<file path="config.mk">
export PLATFORM = asap7
export DESIGN_NAME = shiftreg_sequencer
export DESIGN_NICKNAME = d
export VERILOG_FILES = /design/src/rtl/shiftreg_sequencer.sv
export SDC_FILE = /design/constraint.sdc
export NUM_CORES = 1
export LEC_CHECK = 0
export BUFFER_PORTS_ARGS = -buffer_cell BUFx2_ASAP7_75t_R
export CORE_UTILIZATION = 48
export CORNER = TC
export DETAILED_ROUTE_END_ITERATION = 8
export PLACE_DENSITY = 0.74
export SETUP_SLACK_MARGIN = 10.0
export SLEW_MARGIN = 25
export SYNTH_ARGS = -nofsm -noshare
export SYNTH_HDL_FRONTEND = slang
export SYNTH_SLANG_ARGS = --single-unit
</file>
<file path="constraint.sdc">
# times in ps, capacitances in fF
create_clock -name CLK -period 260 [get_ports CLK]
set_input_delay 0 -clock CLK [delete_from_list [all_inputs] [get_ports CLK]]
set_output_delay 0 -clock CLK [all_outputs]
set_load 2 [all_outputs]
</file>
<file path="src/rtl/shiftreg_sequencer.sv">
// ---------------------------------------------------------------------------
// shiftreg_sequencer
//   Start/busy/done controller that programs the static and dynamic shift-
//   register chains of the signal generator. An accepted START snapshots both
//   configuration words. The controller then shifts the static chain (unless
//   DYN_ONLY) and the dynamic chain MSB-first on a divided serial clock, and
//   pulses the matching latch after each chain. It signals completion with a
//   one-cycle ENFIN pulse.
//
// Ports
//   CLK        system clock, rising edge
//   RST        synchronous reset, active-high
//   START      transfer request, honoured only in IDLE
//   DYN_ONLY   sampled with START; 1 = skip the static chain
//   ABORT      cancel a transfer in progress (also blocks START in IDLE)
//   STAT_DATA  static chain word, captured on accepted START
//   DYN_DATA   dynamic chain word, captured on accepted START
//   SDATA      serial data to the selected chain
//   SCLK       serial shift clock
//   SELSTAT    static chain selected
//   SELDYN     dynamic chain selected
//   STATLATCH  static latch pulse (DIV cycles)
//   DYNLATCH   dynamic latch pulse (DIV cycles)
//   BUSY       any non-IDLE state
//   ENFIN      one-cycle completion pulse
//
// state      | meaning
// -----------+-----------------------------------------------
// IDLE       | waiting for START
// STAT_SHIFT | shifting SIZESRSTAT bits into the static chain
// STAT_LATCH | STATLATCH high for DIV cycles
// DYN_SHIFT  | shifting SIZESRDYN bits into the dynamic chain
// DYN_LATCH  | DYNLATCH high for DIV cycles
// FINISH     | ENFIN pulse, back to IDLE
// ---------------------------------------------------------------------------
module shiftreg_sequencer #(
  parameter int SIZESRSTAT = 88,
  parameter int SIZESRDYN  = 16,
  parameter int DIV        = 1
) (
  input  logic                  CLK,
  input  logic                  RST,
  input  logic                  START,
  input  logic                  DYN_ONLY,
  input  logic                  ABORT,
  input  logic [SIZESRSTAT-1:0] STAT_DATA,
  input  logic [SIZESRDYN-1:0]  DYN_DATA,
  output logic                  SDATA,
  output logic                  SCLK,
  output logic                  SELSTAT,
  output logic                  SELDYN,
  output logic                  STATLATCH,
  output logic                  DYNLATCH,
  output logic                  BUSY,
  output logic                  ENFIN
);

  localparam logic [2:0] IDLE       = 3'd0;
  localparam logic [2:0] STAT_SHIFT = 3'd1;
  localparam logic [2:0] STAT_LATCH = 3'd2;
  localparam logic [2:0] DYN_SHIFT  = 3'd3;
  localparam logic [2:0] DYN_LATCH  = 3'd4;
  localparam logic [2:0] FINISH     = 3'd5;

  localparam int MAX_SZ = (SIZESRSTAT > SIZESRDYN) ? SIZESRSTAT : SIZESRDYN;
  localparam int BW     = $clog2(MAX_SZ + 1);
  localparam int PW     = $clog2(2 * DIV);

  localparam logic [BW-1:0] BITS_STAT = BW'(SIZESRSTAT - 1);
  localparam logic [BW-1:0] BITS_DYN  = BW'(SIZESRDYN - 1);
  localparam logic [PW-1:0] PH_BIT    = PW'(2 * DIV - 1);
  localparam logic [PW-1:0] PH_LAT    = PW'(DIV - 1);
  localparam logic [PW-1:0] PH_HALF   = PW'(DIV);

  logic [2:0]            state;
  logic [PW-1:0]         phase;    // down-counter within a bit or latch pulse
  logic [BW-1:0]         bit_cnt;  // bits remaining after the current one
  logic [SIZESRSTAT-1:0] stat_sh;
  logic [SIZESRDYN-1:0]  dyn_sh;

  logic phase_tc;
  logic bit_tc;

  assign phase_tc = (phase == '0);
  assign bit_tc   = (bit_cnt == '0);

  always_ff @(posedge CLK) begin
    if (RST) begin
      state   <= IDLE;
      phase   <= '0;
      bit_cnt <= '0;
      stat_sh <= '0;
      dyn_sh  <= '0;
    end else if (ABORT && (state != IDLE)) begin
      state   <= IDLE;
      phase   <= '0;
      bit_cnt <= '0;
    end else begin
      case (state)
        IDLE: begin
          if (START && !ABORT) begin
            stat_sh <= STAT_DATA;
            dyn_sh  <= DYN_DATA;
            phase   <= PH_BIT;
            if (DYN_ONLY) begin
              state   <= DYN_SHIFT;
              bit_cnt <= BITS_DYN;
            end else begin
              state   <= STAT_SHIFT;
              bit_cnt <= BITS_STAT;
            end
          end
        end
        STAT_SHIFT: begin
          if (phase_tc) begin
            stat_sh <= stat_sh << 1;
            if (bit_tc) begin
              state <= STAT_LATCH;
              phase <= PH_LAT;
            end else begin
              bit_cnt <= bit_cnt - 1'b1;
              phase   <= PH_BIT;
            end
          end else begin
            phase <= phase - 1'b1;
          end
        end
        STAT_LATCH: begin
          if (phase_tc) begin
            state   <= DYN_SHIFT;
            phase   <= PH_BIT;
            bit_cnt <= BITS_DYN;
          end else begin
            phase <= phase - 1'b1;
          end
        end
        DYN_SHIFT: begin
          if (phase_tc) begin
            dyn_sh <= dyn_sh << 1;
            if (bit_tc) begin
              state <= DYN_LATCH;
              phase <= PH_LAT;
            end else begin
              bit_cnt <= bit_cnt - 1'b1;
              phase   <= PH_BIT;
            end
          end else begin
            phase <= phase - 1'b1;
          end
        end
        DYN_LATCH: begin
          if (phase_tc) begin
            state <= FINISH;
          end else begin
            phase <= phase - 1'b1;
          end
        end
        FINISH: begin
          state <= IDLE;
        end
        default: begin
          state <= IDLE;
        end
      endcase
    end
  end

  // Outputs decode registered state only. The phase counter runs down, so the
  // low half of the bit is the upper count range.
  always_comb begin
    SDATA     = 1'b0;
    SCLK      = 1'b0;
    SELSTAT   = 1'b0;
    SELDYN    = 1'b0;
    STATLATCH = 1'b0;
    DYNLATCH  = 1'b0;
    ENFIN     = 1'b0;
    BUSY      = (state != IDLE);
    case (state)
      STAT_SHIFT: begin
        SELSTAT = 1'b1;
        SDATA   = stat_sh[SIZESRSTAT-1];
        SCLK    = (phase < PH_HALF);
      end
      STAT_LATCH: STATLATCH = 1'b1;
      DYN_SHIFT: begin
        SELDYN = 1'b1;
        SDATA  = dyn_sh[SIZESRDYN-1];
        SCLK   = (phase < PH_HALF);
      end
      DYN_LATCH: DYNLATCH = 1'b1;
      FINISH:    ENFIN = 1'b1;
      default: ;
    endcase
  end

endmodule

</file>
==> parameters.txt <==
Parameter                              Value

Run status
  Status    finished with violations
  Failing checks    negative setup slack

Floorplanning
  Count of pins on the block boundary    117
  Site row count    just under 50
  Effective utilization at floorplan    49.3%
  Die width    15.5 um
  Die Y-Extent    15.5 um
  DIE AREA    about 240 um^2
  Placeable core region    roughly 180 um^2

Worst setup path
  Highest fanout seen on the critical path    15
  Required time worst endpoint    319 ps
  Endpoint kind of the worst setup timing path    register
  Arrival time of the worst setup path    335 ps
  Reg2reg start    state[0]
  Startpoint type of the worst setup path    register
  Worst reg-to-reg setup slack    -15 ps
  Endpoint of the most critical register-to-register path    stat_sh[86]
  Worst-case reg-to-reg path depth    8
  Crit Path Class    reg2reg

Drt
  Total routed wirelength    ~2.4 mm
  Via count of the routed design    8060
  1st-iter DRT viols    251
  Drt first pass iters    5
  Number of nets with antenna violations after detailed routing    0
  WL per Instance    2.05 um
  DRC violation count after routing    0
  Via density per instance    6.88

Global routing
  Global-route congestion overflow total    0
  Via count of the first global-routing pass    7119
  Wire length of the first global-routing pass    3.29 mm
  Largest net degree at the start of global routing    88
  All-Layer GR Usage    around 10%

STA
  Final setup fails    108
  Final critical-path setup slack    -15.5 ps
  Final Max Slew Viols    0
  Part of the cycle the worst path needs    106%
  Fin crit period    275 ps
  Unrepaired setup endpoints after global routing    true
  Maximum clock frequency    3.63 GHz
  Worst Max-Slew Pin Slew    298 ps
  Slew Limit Headroom    6.98%
  Total Negative Setup Slacks    -1060 ps
  Layout Skew    approximately 4.7 ps
  Final Hold Fails    0

Layout
  Area occupied by multi-input gates    48.6 um^2
  Leading cell types in the layout, fill and taps excluded    BUFx2_ASAP7_75t_R, DFFHQNx1_ASAP7_75t_R, OA211x2_ASAP7_75t_R, NAND2x1_ASAP7_75t_R, AOI211x1_ASAP7_75t_R
  Non-filler instance count after layout    about 1200
  Most common cell after layout, fill and taps aside    BUFx2_ASAP7_75t_R
  Share of cells above drive strength 1    62.5%
  Final net count    between 1000 and 1500
  Area growth syn-to-layout    51.8%
  Filler instances    685
  Antenna fix cells    0
  FF+latch area    33.5 um^2

Clock network
  Root buffer cell    BUFx4_ASAP7_75t_R
  TritonCTS sink count    115
  H-tree level count    4
  Worst-path clk slew    roughly 13 ps
  Worst skew pair latency    83 ps
  CTS tree    built
  TritonCTS Buffers    17
  Max clock buf depth    2

Synth
  Yosys reg bits    about 120
  Gate Count Post-Synth    600
  Synthesis warning total    1
  Summed instance area of the synthesized netlist    88.1 um^2
  Library cells used by synthesis    28
  Nets in the synthesized netlist    709
  Sequential element share of the synthesized area    about two fifths
  Mean area per synthesized cell    0.147 um^2

Placed design
  Worst Setup Slack post-DPL    -1.48 ps
  IO Port Bufs    116
  Sum of net half-perimeters after detailed placement    around 1.1 mm
  Placer Congestion    0.528
  Inst Count DP    782

Power
  Peak supply drop    between 0.007 and 0.008 V
  Gate power share    between 40 and 50%
  P_sw    between 1000 and 1500 uW
  Power Density    23000 nW/um^2
  Internal power summed over all cells    2020 uW
  Fraction of power spent switching nets    34.5%
  Part of the total power dissipated in the clock network    21.5%
  Leakage power    0.121 uW
  Fraction of power consumed by sequential logic    29.2%

Worst hold path
  Hold path start    STAT_DATA[36]
  Hold depth    6
  Hold Path End    stat_sh[36]
  Hold/Removal Path Class    in2reg

Run
  Count of maximum capacitance violations    0
## cells in the mapped netlist (all sizes together)
cell type / instances / share of area (%)
XNOR2: 1 / 0.18
NAND2: 115 / 12
OR3: 5 / 0.50
OAI21: 1 / 0.13
BUF: 62 / 7.1
AND2: 5 / 0.50
OA211: 104 / 14
NOR2: 25 / 2.5
AO32: 3 / 0.40
NOR3: 1 / 0.33
OA21: 5 / 0.58
AOI221: 2 / 0.46
AO221: 1 / 0.17
AOI21: 5 / 0.66
AND3: 10 / 0.99
OAI22: 1 / 0.17
OR2: 1 / 0.099
AOI211: 89 / 18
AO22: 1 / 0.15
AO21: 32 / 3.2
DFFHQN: 115 / 38
AND4: 1 / 0.12
INV: 15 / 0.74
## final cells by class
type | count | area share [%]
well taps | 98 | 2.14
flip-flops and latches | 115 | 25.1
clock buffers | 28 | 4.12
multi-input cells | 408 | 36.3
clock inverters | 4 | 0.218
repair buffers | 504 | 31.6
inverters | 15 | 0.534
## how the worst max path moves through the flow
stage	from	to	slack [ps]	cells past startpoint
final	state[0]	stat_sh[86]	-15	8
after global routing	state[0]	stat_sh[86]	-21	8
after CTS	state[1]	SDATA	-6	6
after detailed placement	state[1]	dyn_sh[0]	-1	7
after global placement	state[1]	dyn_sh[0]	0.009	7
after floorplan	state[1]	stat_sh[1]	5	9
## sequential cells by signal, indices dropped and copies added (netlist names)
signal and count:
bit_cnt 7, dyn_sh 16, phase 1, stat_sh 88, state 3
## stage by stage
| step | area, um^2 | power [uW] | hold WS, ps | util, % |
|---|---|---|---|---|
| floorplan | 88.5 | 1940 | 18.5 | - |
| global placement | 97.2 | 2000 | 18.0 | 54.4 |
| CTS | 121 | 2940 | -51.3 | 67.9 |
| global route | 134 | 3160 | 0.430 | 74.9 |
| finish | 134 | 3080 | 2.28 | 74.9 |
| detailed placement | 97.2 | 2020 | 18.3 | 54.4 |
## cells by family after synthesis
| logic type | synth area share (%) |
|---|---|
| AOI/OAI and AO/OA | 37.3 |
| and+or+nand+nor | 16.6 |
| DFF | 38.1 |
| buffers and inverters | 7.85 |
| xor gates and xnor gates | 0.182 |
## power groups by stage
stage          Combinational (uW)  Clock [uW]  Sequential, uW
2_1_floorplan                1030           0             900
3_3_place_gp                 1100           0             906
3_5_place_dp                 1110           0             909
4_1_cts                      1380         662             895
5_1_grt                      1570         682             906
6_report                     1520         662             899
## routing by layer
| metal | routed length (um) | global-route usage, % | part of all wire [%] |
|---|---|---|---|
| M2 | 831 | 22.9 | 35 |
| M3 | 1260 | 20.0 | 52 |
| M4 | 208 | 3.20 | 8.7 |
| M5 | 105 | 3.54 | 4.4 |
| M6 | 0 | 0 | 0 |
| M7 | 0 | 0 | 0 |
## repair_timing
item	CTS	global route
setup buffers	17	7
pin swaps	10	3
gates resized for setup	44	23
hold buffers	171	146
gates cloned	13	4
endpoints found under the setup margin	109	115
endpoints found under the hold margin	115	107
## critical path, cell delays in order, from the launching register on
cell,delay [ps]
DFFHQNx1_ASAP7_75t_R,52
BUFx6f_ASAP7_75t_R,27
NAND2x2_ASAP7_75t_R,13
OA21x2_ASAP7_75t_R,28
NOR3x2_ASAP7_75t_R,24
BUFx3_ASAP7_75t_R,27
BUFx6f_ASAP7_75t_R,21
OA211x2_ASAP7_75t_R,40
AOI211x1_ASAP7_75t_R,16
No activity file was read; power rests on OpenSTA's default activity.
